===== src/rtl/csr_def.sv =====
// Shared CSR/CLINT definitions: timer types, CLINT register offsets and a
// byte-lane merge helper used by the timer register file.
package csr_def;

    typedef logic [63:0] mtime_t;
    typedef logic [63:0] mtimecmp_t;

    localparam logic [15:0] CLINT_MSIP_OFF     = 16'h0000;
    localparam logic [15:0] CLINT_MTIMECMP_OFF = 16'h4000;
    localparam logic [15:0] CLINT_MTIME_OFF    = 16'hBFF8;
    localparam mtimecmp_t   MTIMECMP_INIT      = '1;

    typedef enum logic [2:0] {
        SEL_MSIP,
        SEL_CMP_LO,
        SEL_CMP_HI,
        SEL_TIME_LO,
        SEL_TIME_HI,
        SEL_NONE
    } reg_sel_e;

    function automatic logic [31:0] merge_wstrb(input logic [31:0] old_val,
                                                input logic [31:0] wdata,
                                                input logic [3:0]  wstrb);
        logic [31:0] res;
        for (int i = 0; i < 4; i++)
            res[8*i +: 8] = wstrb[i] ? wdata[8*i +: 8] : old_val[8*i +: 8];
        return res;
    endfunction

endpackage


===== src/rtl/clint_timer_if.sv =====
// Request/response port of the CLINT timer register window.
interface clint_timer_if #(
    parameter int unsigned ADDR_W = 16
);
    logic              req_valid;
    logic              req_ready;
    logic              req_we;
    logic [ADDR_W-1:0] req_addr;
    logic [31:0]       req_wdata;
    logic [3:0]        req_wstrb;
    logic              resp_valid;
    logic              resp_ready;
    logic [31:0]       resp_rdata;
    logic              resp_err;

    modport master (
        output req_valid, req_we, req_addr, req_wdata, req_wstrb, resp_ready,
        input  req_ready, resp_valid, resp_rdata, resp_err
    );

    modport slave (
        input  req_valid, req_we, req_addr, req_wdata, req_wstrb, resp_ready,
        output req_ready, resp_valid, resp_rdata, resp_err
    );
endinterface


===== src/rtl/clint_tick_gen.sv =====
// mtime prescaler: tick is high for one cycle every TICK_DIV core clocks
// (constantly high when TICK_DIV is 1).
module clint_tick_gen #(
    parameter int unsigned TICK_DIV = 1
) (
    input  logic clk,
    input  logic rst_n,
    output logic tick
);
    localparam int unsigned      CNT_W   = (TICK_DIV > 1) ? $clog2(TICK_DIV) : 1;
    localparam logic [CNT_W-1:0] CNT_MAX = CNT_W'(TICK_DIV - 1);

    logic [CNT_W-1:0] cnt_q, cnt_d;

    always_comb begin
        tick  = (cnt_q == CNT_MAX);
        cnt_d = tick ? '0 : cnt_q + CNT_W'(1);
    end

    always_ff @(posedge clk or negedge rst_n) begin
        if (!rst_n) cnt_q <= '0;
        else        cnt_q <= cnt_d;
    end
endmodule


===== src/rtl/clint_timer.sv =====
// CLINT subset for one hart: mtime/mtimecmp/msip behind a request/response
// window, with registered mtip comparison and a one-deep response register.
module clint_timer
    import csr_def::*;
#(
    parameter int unsigned TICK_DIV = 1,
    parameter int unsigned ADDR_W   = 16
) (
    input  logic         clk,
    input  logic         rst_n,
    clint_timer_if.slave bus,
    output logic         mtip,
    output logic         msip,
    output mtime_t       mtime_o
);
    logic        tick;
    logic        accept, wr;
    reg_sel_e    sel;
    logic [31:0] rd_val;

    mtime_t      mtime_q, mtime_d;
    mtimecmp_t   mtimecmp_q, mtimecmp_d;
    logic        msip_q, msip_d;
    logic        mtip_q, mtip_d;
    logic        resp_valid_q, resp_valid_d;
    logic        resp_err_q, resp_err_d;
    logic [31:0] resp_rdata_q, resp_rdata_d;

    clint_tick_gen #(.TICK_DIV(TICK_DIV)) u_tick_gen (
        .clk  (clk),
        .rst_n(rst_n),
        .tick (tick)
    );

    assign bus.req_ready = !resp_valid_q || bus.resp_ready;
    assign accept        = bus.req_valid && bus.req_ready;
    assign wr            = accept && bus.req_we;

    // Exact offset matches; any misaligned or unmapped address faults.
    always_comb begin
        sel = SEL_NONE;
        if (bus.req_addr[1:0] == 2'b00) begin
            if      (bus.req_addr == ADDR_W'(CLINT_MSIP_OFF))             sel = SEL_MSIP;
            else if (bus.req_addr == ADDR_W'(CLINT_MTIMECMP_OFF))         sel = SEL_CMP_LO;
            else if (bus.req_addr == ADDR_W'(CLINT_MTIMECMP_OFF + 16'd4)) sel = SEL_CMP_HI;
            else if (bus.req_addr == ADDR_W'(CLINT_MTIME_OFF))            sel = SEL_TIME_LO;
            else if (bus.req_addr == ADDR_W'(CLINT_MTIME_OFF + 16'd4))    sel = SEL_TIME_HI;
        end
    end

    always_comb begin
        case (sel)
            SEL_MSIP:    rd_val = {31'b0, msip_q};
            SEL_CMP_LO:  rd_val = mtimecmp_q[31:0];
            SEL_CMP_HI:  rd_val = mtimecmp_q[63:32];
            SEL_TIME_LO: rd_val = mtime_q[31:0];
            SEL_TIME_HI: rd_val = mtime_q[63:32];
            default:     rd_val = 32'h0;
        endcase
    end

    always_comb begin
        // A write to either mtime word overrides the tick increment entirely.
        mtime_d = tick ? mtime_q + 64'd1 : mtime_q;
        if (wr && sel == SEL_TIME_LO)
            mtime_d = {mtime_q[63:32], merge_wstrb(mtime_q[31:0], bus.req_wdata, bus.req_wstrb)};
        if (wr && sel == SEL_TIME_HI)
            mtime_d = {merge_wstrb(mtime_q[63:32], bus.req_wdata, bus.req_wstrb), mtime_q[31:0]};

        mtimecmp_d = mtimecmp_q;
        if (wr && sel == SEL_CMP_LO)
            mtimecmp_d[31:0] = merge_wstrb(mtimecmp_q[31:0], bus.req_wdata, bus.req_wstrb);
        if (wr && sel == SEL_CMP_HI)
            mtimecmp_d[63:32] = merge_wstrb(mtimecmp_q[63:32], bus.req_wdata, bus.req_wstrb);

        msip_d = msip_q;
        if (wr && sel == SEL_MSIP && bus.req_wstrb[0])
            msip_d = bus.req_wdata[0];

        mtip_d = (mtime_q >= mtimecmp_q);

        resp_valid_d = resp_valid_q;
        resp_err_d   = resp_err_q;
        resp_rdata_d = resp_rdata_q;
        if (accept) begin
            resp_valid_d = 1'b1;
            resp_err_d   = (sel == SEL_NONE);
            resp_rdata_d = bus.req_we ? 32'h0 : rd_val;
        end else if (bus.resp_ready) begin
            resp_valid_d = 1'b0;
        end
    end

    always_ff @(posedge clk or negedge rst_n) begin
        if (!rst_n) begin
            mtime_q      <= '0;
            mtimecmp_q   <= MTIMECMP_INIT;
            msip_q       <= 1'b0;
            mtip_q       <= 1'b0;
            resp_valid_q <= 1'b0;
            resp_err_q   <= 1'b0;
            resp_rdata_q <= 32'h0;
        end else begin
            mtime_q      <= mtime_d;
            mtimecmp_q   <= mtimecmp_d;
            msip_q       <= msip_d;
            mtip_q       <= mtip_d;
            resp_valid_q <= resp_valid_d;
            resp_err_q   <= resp_err_d;
            resp_rdata_q <= resp_rdata_d;
        end
    end

    assign bus.resp_valid = resp_valid_q;
    assign bus.resp_err   = resp_err_q;
    assign bus.resp_rdata = resp_rdata_q;
    assign mtip           = mtip_q;
    assign msip           = msip_q;
    assign mtime_o        = mtime_q;
endmodule


===== src/flat_wrapper.sv =====
// flat-port wrapper written by rule: the top's interface ports become plain ports
module clint_timer_flat import csr_def::*;
#(
    parameter int unsigned TICK_DIV = 1,
    parameter int unsigned ADDR_W   = 16
)
  (clk, rst_n, mtip, msip, mtime_o, bus_req_valid, bus_req_we, bus_req_addr, bus_req_wdata, bus_req_wstrb, bus_resp_ready, bus_req_ready, bus_resp_valid, bus_resp_rdata, bus_resp_err);
  clint_timer_if #(.ADDR_W(ADDR_W)) bus_i ();
  input  logic clk;
  input  logic rst_n;
  output logic mtip;
  output logic msip;
  output mtime_t mtime_o;
  input wire logic [$bits(bus_i.req_valid)-1:0] bus_req_valid;
  input wire logic [$bits(bus_i.req_we)-1:0] bus_req_we;
  input wire logic [$bits(bus_i.req_addr)-1:0] bus_req_addr;
  input wire logic [$bits(bus_i.req_wdata)-1:0] bus_req_wdata;
  input wire logic [$bits(bus_i.req_wstrb)-1:0] bus_req_wstrb;
  input wire logic [$bits(bus_i.resp_ready)-1:0] bus_resp_ready;
  output wire logic [$bits(bus_i.req_ready)-1:0] bus_req_ready;
  output wire logic [$bits(bus_i.resp_valid)-1:0] bus_resp_valid;
  output wire logic [$bits(bus_i.resp_rdata)-1:0] bus_resp_rdata;
  output wire logic [$bits(bus_i.resp_err)-1:0] bus_resp_err;
  assign bus_i.req_valid = bus_req_valid;
  assign bus_i.req_we = bus_req_we;
  assign bus_i.req_addr = bus_req_addr;
  assign bus_i.req_wdata = bus_req_wdata;
  assign bus_i.req_wstrb = bus_req_wstrb;
  assign bus_i.resp_ready = bus_resp_ready;
  assign bus_req_ready = bus_i.req_ready;
  assign bus_resp_valid = bus_i.resp_valid;
  assign bus_resp_rdata = bus_i.resp_rdata;
  assign bus_resp_err = bus_i.resp_err;
  clint_timer #(.TICK_DIV(TICK_DIV), .ADDR_W(ADDR_W)) u_core (.clk(clk), .rst_n(rst_n), .bus(bus_i), .mtip(mtip), .msip(msip), .mtime_o(mtime_o));
endmodule

===== config.mk =====
export PLATFORM = ihp-sg13g2
export DESIGN_NAME = clint_timer_flat
export DESIGN_NICKNAME = d
export VERILOG_FILES = /design/src/rtl/csr_def.sv /design/src/rtl/clint_timer_if.sv /design/src/rtl/clint_tick_gen.sv /design/src/rtl/clint_timer.sv /design/src/flat_wrapper.sv
export SDC_FILE = /design/constraint.sdc
export NUM_CORES = 1
export LEC_CHECK = 0
export BUFFER_PORTS_ARGS = -buffer_cell sg13g2_buf_4
export CORE_UTILIZATION = 40
export DETAILED_ROUTE_END_ITERATION = 10
export HOLD_SLACK_MARGIN = 0.08
export PLACE_DENSITY = 0.64
export SETUP_SLACK_MARGIN = 0.02
export SYNTH_ARGS = -nofsm -noshare
export SYNTH_HDL_FRONTEND = slang
export SYNTH_SLANG_ARGS = --single-unit

===== constraint.sdc =====
create_clock -name clk -period 3 [get_ports clk]
set_input_delay 0.15 -clock clk [delete_from_list [all_inputs] [get_ports clk]]
set_output_delay 0.15 -clock clk [all_outputs]
set_load 0.02 [all_outputs]

Yosys cells after proc, flatten, opt, wreduce, memory -nomap -nowiden
Cells that the tools add are included.
Widths: inputs -> output; s select.
{"block": "op_classes", "add_sub_neg": 2, "order_cmp": 1, "eq_ne": 20, "mux": 18, "bitwise_logic": 1, "reduce_logical": 30}
{"op": "$mux 64", "count": 3}
{"op": "$pmux 32 s5", "count": 1}
{"op": "$add 64x1->64 const B", "count": 1}
{"op": "$ge 64x64->1", "count": 1}
{"op": "$eq 16x15->1 const B", "count": 2}
{"op": "$eq 16x16->1 const B", "count": 2}
{"op": "$mux 32", "count": 1}
{"op": "$mux 8", "count": 4}
{"op": "$reduce_and 3->1", "count": 8}
{"op": "$ne 2x2->1 const B", "count": 9}
{"op": "$logic_not 16->1", "count": 1}
{"op": "$reduce_and 2->1", "count": 8}
{"op": "$mux 3", "count": 5}
{"op": "$logic_and 1x1->1", "count": 8}
{"op": "$eq 3x2->1 const B", "count": 2}
{"op": "$eq 3x3->1 const B", "count": 2}
{"op": "$mux 1", "count": 4}
{"op": "$ne 2x1->1 const B", "count": 2}
{"op": "$eq 3x1->1 const B", "count": 1}
{"op": "$logic_not 3->1", "count": 1}
{"op": "$logic_not 2->1", "count": 1}
{"op": "$reduce_bool 2->1", "count": 1}
{"op": "$add 1x1->1 const B", "count": 1}
{"op": "$logic_not 1->1", "count": 1}
{"op": "other kinds (2)", "count": 2}
{"block": "word_totals", "reg_bits": 165, "in_bits": 57, "out_inout_bits": 101}

Longest topological paths before layout
Gate-level depths: netlist of run 1.
{"block": "logic_depth", "ltp_word": 11, "ltp_mapped": 12}

Modules after synthesis
Synthesis of run 1 repeated with hierarchy kept, for this count alone.
{"block": "hier_totals", "cells_unflattened": 1321, "area_unflattened_um2": 18573.8}
{"mod": "clint_timer", "instances": 1, "cells_each": 1319, "area_each_um2": 18559.3, "seq_area_each_um2": 8034.2}
{"mod": "clint_tick_gen", "instances": 1, "cells_each": 2, "area_each_um2": 14.5, "seq_area_each_um2": 0.0}

Worst setup path before layout of run 1
No wires, ideal clock.
{"block": "synth_path", "path_kind": "register to register", "start": "reg u_core.mtime_q[13] (netlist: u_core.mtime_o[13])", "end": "reg u_core.mtime_q[59] (netlist: u_core.mtime_o[59])", "setup_ps": 138, "arrival_time_ps": 1544, "required_time_ps": 2862, "path_slack_ps": 1318, "stages_incl_launch_ff": 10, "period_less_slack_ps": 1682, "cell_sequence": "dfrbpq_1 buf_16 nand4_1 nor3_2 and4_1 buf_8 nand4_1 nor2_2 nand2_1 a221oi_1"}
{"block": "synth_via", "elab_chain_cells": 4}
{"item": "from (decl)", "line_no": "clint_timer.sv:21", "source": "mtime_t mtime_q, mtime_d;"}
{"item": "from (signal assigned)", "line_no": "clint_timer.sv:104", "source": "mtime_q <= mtime_d;"}
{"item": "$add 64x1->64", "line_no": "clint_timer.sv:64", "source": "mtime_d = tick ? mtime_q + 64'd1 : mtime_q;"}
{"item": "$mux 64", "line_no": "clint_timer.sv:64"}
{"item": "$mux 64", "line_no": "clint_timer.sv:65", "source": "if (wr && sel == SEL_TIME_LO)"}
{"item": "$mux 64", "line_no": "clint_timer.sv:67", "source": "if (wr && sel == SEL_TIME_HI)"}
No other way between the ends. The select of a mux whose other input is x is not followed.
A chain may end at the register's enable or synchronous reset.

Worst setup path in the final report of run 1
{"block": "layout_path", "start": "reg u_core.mtime_q[4] (netlist: u_core.mtime_o[4])", "end": "reg u_core.mtime_q[57] (netlist: u_core.mtime_o[57])"}
The elaborated chain is that of the path after synthesis.

==> impl_metrics.ini, run 1 <==
[timing]
tns_ps = 0
relSlewSlack_pct = 62.2
hold_slack_ps = 137
fin_skew_ps = 7.61
rsz0062_at_grt = no
max_freq_mhz = 453
drv_fanout = 1
setup_viol = 0
worst_slew_pin_slew_ps = 948
min_period_ps = 2210
hold_violations = 0
fin_ws_ps = 794
fin_crit_sh_pct = 73.5
drv_slew = 0

[placed_design]
pre_cts_slack_ps = 838
dp_hpwl_mm = 40.0
port_buffers = 157
place_congestion = 0.545
place_area_um2 = 20500

[logic_synthesis]
netlist_top_cells_count = o21ai_1 (205), nand2_1 (184), dfrbpq_1 (164), buf_1 (122), nor2_1 (106)
yosysSeqAreaShare_pct = 43.2
syn_area_um2 = 18600
synth_warnings = 1
synth_most_common_cell = o21ai_1
ys_ff_latch = 164
synth_top_cells_by_area = dfrbpq_1 (43%), o21ai_1 (10%), nand2_1 (7.2%)
yosysUniqueCellTypes = 35
synth_top_area_share_pct = 43.2
synth_area_per_cell_um2 = 14.1
synth_area_leader_cell = dfrbpq_1
syn-instance-count = 1315
synth_ff_type = dfrbpq_1
syn_nets = 1372

[clock_network]
cts-resized-gates = 0
clock-sinks = 164
clk_pin_slew_ps = 30
root_buffer = buf_8
cts_tree = done
insertion_delay_ps = 370
numCtsBuffers = 49
h-tree-depth = 5
post-cts-setup-buffer-count = 0
clockBufferDepth = 3

[critical_path]
worstSetupStartpointType = flop
worst-endpoint-required_ps = 3230
critPathMostFrequentCell = nand4_1
arrival_ps = 2440
crit_fanout = 8
critPathCaptureType = flop
cp_slowest_cell = nand4_1
worst-setup-path-type = reg2reg
slowest_delay_ps = 390
cp_cell_sequence = nand4_1, nor4_2, and4_1, nand4_1, nor2_2, nand2_1, a221oi_1

[drt]
routedWlPerCell_um = 32.9
drtAntennaViolNets = 0
drc = 0
wl_mm = 50.8
drt_pass1_iterations = 5
via_per_inst = 6.77
num_vias = 10460
drt_iter0_drc = 673

[floorplanning]
boundaryPins = 158
rows = 56
die_w_um = 251
design.core.area_um2 = 45500
die-area_um2 = 62800
fp.dieH_um = 251
n_tap_cell = 0
start_util_pct = 40.9

[grt]
grt_max_degree = 17
antenna_found_initial = 0
gr-total-overflow = 0
grt_first_pass_wirelength_mm = 76.3
grt_pass1_vias = 10358
track_usage_pct = 10.6

[outcome]
failed_checks = max-fanout violations
status = finished, violations left

[run]
cap_violations = 0

[power_and_ir_drop]
p_comb_share_pct = 5.1
pwr_density_cell_nw_per_um2 = 246
intPower_uw = 4660
sw_frac_of_total_pct = 16.8
seq_power_share_pct = 53.2
power_leakage_uw = 1.57
power_uw = 5600
ir_drop_v = 0.00700
p_sw_uw = 941
clkPwrFrac_pct = 41.7

[final_layout]
final_nets = 1600
area_growth_pct = 22.2
design_area_um2 = 22700
drive_above_1_share_pct = 14.6
antenna_cells = 0

[hold_path]
hp-class = in2reg
[path summary, 6_finish.rpt]
path                                      startpoint                         to  slack, ps  cells after the start
hold reg to reg            u_core.bus.resp_rdata[21]  u_core.bus.resp_rdata[21]        280                      2
min in group asynchronous                      rst_n   u_core.bus.resp_rdata[0]        380                      2
hold / removal                      bus_req_addr[14]          u_core.mtime_o[0]        140                      4
max in group asynchronous                      rst_n         u_core.mtime_o[42]       1830                      5
setup reg to reg                   u_core.mtime_o[4]         u_core.mtime_o[57]        790                      7
setup / recovery                   u_core.mtime_o[4]         u_core.mtime_o[57]        790                      7
[power by group through the flow]
stage	registers, uW	logic [uW]	clock network (uW)
after floorplan	3010	72.3	0
after global placement	3000	253	0
after detailed placement	3010	252	0
after CTS	2980	285	2340
after global routing	2990	308	2440
final	2980	285	2330
[cell families after synthesis]
| group | share of synthesized area [%] |
|---|---|
| multiplexers | 0.780 |
| AO/OA/AOI/OAI | 21.0 |
| AND/OR/NAND/NOR | 23.9 |
| XOR/XNOR | 2.58 |
| flip-flops | 43.2 |
| buffers and inverters | 8.51 |
[critical path, delay by kind of cell, from the launching register on]
family / cells / cell delay, ps
AO/OA/AOI/OAI: 1 / 140
AND/OR/NAND/NOR: 6 / 1660
flip-flops: 1 / 260
[metal layers]
metal	part of all wire, %	GRT usage, %	routed length, um
Metal5	0.028	0	14
Metal4	3.8	0.0693	1920
Metal3	47	17.9	24100
Metal2	49	25.1	24800
[flip-flops by register name, indices dropped and copies added, names as in the netlist]
register and cells:
u_core.bus.resp_valid 1, u_core.mtimecmp_q 64, u_core.msip 1, u_core.bus.resp_rdata 32, u_core.mtip 1, u_core.mtime_o 64, u_core.bus.resp_err 1
[through the flow]
stage	util [%]	cells
global placement	45.1	1452
CTS	49.9	1545
detailed placement	45.1	1452
finish	49.9	1545
global route	49.9	1545
floorplan	-	1315
[area by class of cell]
type | instances | area, um^2
fillers | 2639 | 22800
multi-input cells | 945 | 8990
clock buffers | 49 | 1500
flip-flops and latches | 164 | 8030
clock inverters | 4 | 21.8
inverters | 65 | 354
repair buffers | 318 | 3830
[layout by cell type (no fill, tap or decap), types with 3 or more instances in the layout]
cell type,netlist,final
o21ai_1,205,205
nand2_1,184,184
dfrbpq_1,164,164
buf_4,2,158
buf_1,122,115
nor2_1,106,106
inv_1,65,69
a21oi_1,63,63
nor3_1,54,54
a221oi_1,54,54
a22oi_1,45,45
nand3_1,44,44
dlygate4sd3_1,0,40
buf_8,1,33
nand4_1,28,28
or2_1,20,20
and2_1,18,18
nor4_1,18,18
xnor2_1,17,17
xor2_1,16,16
a21o_1,16,16
buf_16,4,16
nand2b_1,12,12
and3_1,8,8
mux2_1,8,8
and4_1,7,7
buf_2,12,5
nor2b_1,4,4
nor2_2,4,4
nor3_2,4,4
or4_1,3,3
nor4_2,3,3
[timing repair]
action                                  in CTS  in global routing
hold endpoints to repair                   130                  0
endpoints found under the setup margin       0                  0
hold buffers                                40                  0
Note: power is estimated with default switching activity, not from simulation.
==> inputs of run 2 (changes only) <==
- PLACE_DENSITY: 0.64 -> 0.66
- clock period: 3 -> 1.9 ns (I/O delays scaled with it)
==> run 2 against run 1 <==
  * The run still ends with max-fanout violations unresolved
  * Critical path depth increased by 2
  * Worst hold slack worse by 28 ps
  * Worst setup slack got worse by 690 ps
  * First-iteration DRC count grew 3.4%
  * Combinational power is 67% higher
  * Sequential power rose by 58%
  * Power up 59%
  * Maximum frequency grew 23%
  * Register-to-register slack worse by 690 ps
  * Die area did not move
  * Design area increased by 2.6%
  * Utilization grew 1.3 points
  * Critical path type unchanged
  * Highest routed layer unchanged
==> impl_metrics.ini, run 2 (synthesized netlist as in run 1, its figures left out) <==
[clock_network]
cts_tree = done
h-tree-depth = 5
insertion_delay_ps = 370
clockBufferDepth = 3
clock-sinks = 164
root_buffer = buf_8
numCtsBuffers = 49
clk_pin_slew_ps = 30

[final_layout]
antenna_cells = 0
final_cell_mix = o21ai_1 (205), nand2_1 (183), buf_1 (170), buf_4 (164), dfrbpq_1 (162)
area_growth_pct = 25.3
design_area_um2 = 23300
drive_above_1_share_pct = 15.1
final_nets = 1669
final_common_cell = o21ai_1
layout.cells.non_filler = 1614

[grt]
gr-total-overflow = 0
antenna_found_initial = 0
grt_max_degree = 17
grt_first_pass_wirelength_mm = 77.1
grt_pass1_vias = 10639
track_usage_pct = 10.7

[critical_path]
worst-endpoint-required_ps = 2140
arrival_ps = 2040
critPathCaptureType = flop
worst-setup-path-type = reg2reg
worstSetupStartpointType = flop
r2r_start = u_core.mtime_o[2]
critPathLaunch = u_core.mtime_o[2]
crit_fanout = 8

[timing]
drv_slew = 0
hold_violations = 0
worst_slew_pin_slew_ps = 421
max_freq_mhz = 557
setup_viol = 0
relSlewSlack_pct = 83.2
rsz0062_at_grt = no
hold_slack_ps = 109
min_period_ps = 1790
drv_fanout = 1
tns_ps = 0
fin_crit_sh_pct = 94.4
fin_skew_ps = 5.14

[power_and_ir_drop]
power_leakage_uw = 1.54
clkPwrFrac_pct = 41.8
seq_power_share_pct = 52.9
p_comb_share_pct = 5.3
pwr_density_cell_nw_per_um2 = 382
power_uw = 8900
p_sw_uw = 1530
sw_frac_of_total_pct = 17.2
ir_drop_v = 0.0123
intPower_uw = 7370

[placed_design]
place_congestion = 0.557
dpl.cell_count = 1518
place_area_um2 = 21100
port_buffers = 157
dp_hpwl_mm = 40.9

[drt]
drt_pass1_iterations = 5
drt_iter0_drc = 696
drtAntennaViolNets = 0
metal2_length_mm = 24.9
routedWlPerCell_um = 31.8
via_per_inst = 6.61
top_layer = Metal5
num_vias = 10663
dr_wl_metal4_mm = 2.47
drc = 0
wl_mm = 51.3
wl_metal3_mm = 24.0

[floorplanning]
die_w_um = 251
fp.dieH_um = 251
die-area_um2 = 62800
n_tap_cell = 0
design.core.area_um2 = 45500
start_util_pct = 40.9
rows = 56
boundaryPins = 158

[outcome]
failed_checks = max-fanout violations
status = finished, violations left

[hold_path]
min-delay-start = bus_req_we
hp-class = in2reg

[run]
cap_violations = 0
## run 2: power by group through the flow
stage	combinational, uW	sequential (uW)	clock [uW]
6_report	475	4700	3720
5_1_grt	512	4710	3890
4_1_cts	474	4700	3720
3_5_place_dp	417	4740	0
3_3_place_gp	414	4740	0
2_1_floorplan	114	4750	0
## run 2: final timing paths
path	end	slack [ps]	cells after the start
max	u_core.mtime_o[24]	110	9
min	u_core.bus.resp_rdata[0]	110	4
max reg2reg	u_core.mtime_o[24]	110	9
min reg2reg	u_core.bus.resp_rdata[20]	280	2
max in group asynchronous	u_core.mtimecmp_q[49]	880	5
min in group asynchronous	u_core.mtimecmp_q[27]	460	3
## run 2: final cells by class
type	count	area (um^2)
inverter	65	354
timing repair buffer	387	4390
clock buffer	49	1500
fill	2614	22200
multi-input combinational	945	9010
sequential	164	8040
clock inverter	4	21.8
## run 2: routing by layer
layer / GRT usage [%] / vias up
Metal4: 0.319 / 2
Metal2: 25.3 / 4981
Metal1: - / 5334
Metal5: 0 / -
Metal3: 18.0 / 346
## run 2: repair_timing
item,in CTS,in global routing
endpoints found under the setup margin,0,25
setup buffers,0,2
gates resized for setup,0,7
hold endpoints to repair,136,0
hold buffers,41,0
## run 2: per-stage QoR
step	utilization, %	worst slack [ps]
finish	51.2	106
global route	51.2	8.42
CTS	51.1	31.0
detailed placement	46.3	25.3
global placement	46.3	-8.63
floorplan	-	218
## run 2: critical path: stages (launching register included)
cell	delay (ps)
dfrbpq_2	220
nand4_1	190
nor4_2	150
buf_2	130
buf_1	160
and4_1	230
nand3_1	230
nor3_2	150
a21o_1	140
a22oi_1	60
==> inputs of run 3 (changes only) <==
- ABC_AREA: unset -> 1
==> run 3 against run 2 <==
  * The flow finishes with violations (max-fanout violations, negative setup slack)
  * Register-to-register slack worse by 900 ps
  * Global-route usage is 1.1 points higher
  * Largest cell class unchanged
  * Sequential cell count stayed put
  * Critical path depth is 20 higher
  * Maximum frequency is 33% lower
  * Combinational power is 95% higher
  * Sequential power is 4% higher
  * Die area is 0.22% higher
  * Via count is 13% higher
  * First-iteration DRC count is 29% higher
  * Design area is 9.0% higher
==> impl_metrics.ini, run 3 <==
[outcome]
status = finished, violations left
failed_checks = max-fanout violations, negative setup slack

[clock_network]
insertion_delay_ps = 380
numCtsBuffers = 49
clockBufferDepth = 3
clk_pin_slew_ps = 30
root_buffer = buf_8
cts_tree = done
clock-sinks = 164
h-tree-depth = 5

[final_layout]
final_cell_mix = buf_1 (275), o21ai_1 (261), nand2_1 (220), inv_1 (198), buf_4 (165)
final_nets = 1964
area_growth_pct = 36.3
antenna_cells = 0
fill_cells = 2630
drive_above_1_share_pct = 17.9
layout.cells.non_filler = 1910
final_common_cell = buf_1

[drt]
num_vias = 12098
dr_wl_metal4_mm = 4.30
wl_metal3_mm = 25.4
via_per_inst = 6.33
drtAntennaViolNets = 0
drt_pass1_iterations = 5
wl_mm = 56.5
drc = 0
metal2_length_mm = 26.5
drt_iter0_drc = 899
routedWlPerCell_um = 29.6

[timing]
drv_fanout = 1
relSlewSlack_pct = 82.8
fin_skew_ps = 17.9
rsz0062_at_grt = yes
drv_slew = 0
fin_ws_ps = -791
hold_slack_ps = 126
min_period_ps = 2690
fin_crit_sh_pct = 142
setup_viol = 47
max_freq_mhz = 372
worst_slew_pin_slew_ps = 430
hold_violations = 0

[critical_path]
r2r_start = u_core.mtime_o[0]
reg2reg_slack_ps = -790
cp_slowest_cell = dfrbpq_2
critPathCaptureType = flop
critPathLaunch = u_core.mtime_o[0]
worst-endpoint-required_ps = 2140
worst-setup-path-type = reg2reg
arrival_ps = 2930
slowest_delay_ps = 180
worstSetupStartpointType = flop
critPathMostFrequentCell = buf_1
crit_fanout = 3

[power_and_ir_drop]
pwr_density_cell_nw_per_um2 = 375
ir_drop_v = 0.0126
seq_power_share_pct = 51.1
clkPwrFrac_pct = 39.1
intPower_uw = 7740
p_sw_uw = 1800
power_uw = 9540
sw_frac_of_total_pct = 18.8
p_comb_share_pct = 9.7
power_leakage_uw = 1.43

[logic_synthesis]
synth_area_leader_cell = dfrbpq_1
syn_nets = 1466
syn-instance-count = 1409
synth_top_cells_by_area = dfrbpq_1 (43%), o21ai_1 (13%), nand2_1 (9.4%)
synth_warnings = 1
synth_most_common_cell = o21ai_1
synth_ff_type = dfrbpq_1
ys_ff_latch = 164
yosysUniqueCellTypes = 30
synth_area_per_cell_um2 = 13.2
synth_top_area_share_pct = 43.1
syn_area_um2 = 18700
yosysSeqAreaShare_pct = 43.1
netlist_top_cells_count = o21ai_1 (261), nand2_1 (242), inv_1 (199), dfrbpq_1 (164), nor2_1 (100)

[floorplanning]
die-area_um2 = 63000
start_util_pct = 40.9
fp.dieH_um = 251
design.core.area_um2 = 45600
die_w_um = 251
boundaryPins = 158
rows = 56
n_tap_cell = 0

[run]
cap_violations = 0

[hold_path]
min-delay-start = bus_req_addr[2]
hp-class = in2reg

[grt]
grt.busiest_layer = Metal2
use_metal3_pct = 19.0
grt_max_degree = 17
track_usage_pct = 11.9
gr-total-overflow = 0
grt_pass1_vias = 11965
grt_first_pass_wirelength_mm = 85.9
metal4_usage_pct = 0.888
antenna_found_initial = 0
use_metal2_pct = 28.6

[placed_design]
place_congestion = 0.548
dp_hpwl_mm = 43.0
dpl.cell_count = 1718
port_buffers = 157
pre_cts_slack_ps = -681
[run 3: power groups by stage]
stage / Combinational (uW) / Clock, uW / Sequential [uW]
6_report: 926 / 3730 / 4880
5_1_grt: 1000 / 3900 / 4890
4_1_cts: 914 / 3720 / 4870
3_5_place_dp: 850 / 0 / 4910
3_3_place_gp: 840 / 0 / 4910
2_1_floorplan: 295 / 0 / 5010
[run 3: stage by stage]
stage	cell area, um^2	TNS [ps]	utilization (%)
floorplan	18700	-11530	-
global placement	22000	-14130	48.3
detailed placement	22000	-17430	48.3
CTS	25600	-22620	56.0
global route	25400	-32990	55.7
finish	25400	-23740	55.7
[run 3: logic make-up (layout without fill, tap and decap cells)]
group / after synthesis / count (layout) / synth area share, %
AOI/OAI and AO/OA: 429 / 429 / 22.6
buffers and inverters: 286 / 787 / 10.1
and+or+nand+nor: 509 / 509 / 22.5
DFF: 164 / 164 / 43.1
xor gates and xnor gates: 20 / 20 / 1.56
muxes: 1 / 1 / 0.0973
[run 3: critical path, delay by kind of cell, from the launching register on]
family,cells,cell delay (ps)
flip-flops,1,180
XOR/XNOR,1,80
AND/OR/NAND/NOR,6,650
AO/OA/AOI/OAI,2,200
buffers and inverters,20,1430
[run 3: path summary, 6_finish.rpt]
| path | to | cells after the start |
|---|---|---|
| setup / recovery | u_core.mtime_o[13] | 29 |
| hold / removal | u_core.mtime_o[4] | 3 |
| setup reg to reg | u_core.mtime_o[13] | 29 |
| hold reg to reg | u_core.mtimecmp_q[38] | 2 |
| max in group asynchronous | u_core.mtimecmp_q[24] | 5 |
| min in group asynchronous | u_core.mtimecmp_q[55] | 3 |
[run 3: cell type report]
cell class	instances	area (um^2)	area share, %
clock buffer	50	1510	5.95
clock inverter	4	21.8	0.0857
inverter	206	1150	4.54
multi-input combinational	959	8980	35.3
sequential	164	8040	31.6
timing repair buffer	527	5710	22.5
[run 3: repair_timing]
item                       CTS  global route
hold endpoints to repair   134             1
setup buffers              148            46
hold buffers                48             1
pin swaps                   20            35
setup endpoints to repair   41            66
gates resized for setup     43            55
[run 3: per-layer routing]
metal | vias to the layer above | share of wire, %
Metal3 | 613 | 45
Metal2 | 5577 | 47
Metal1 | 5874 | -
Metal4 | 34 | 7.6
Metal5 | - | 0.39
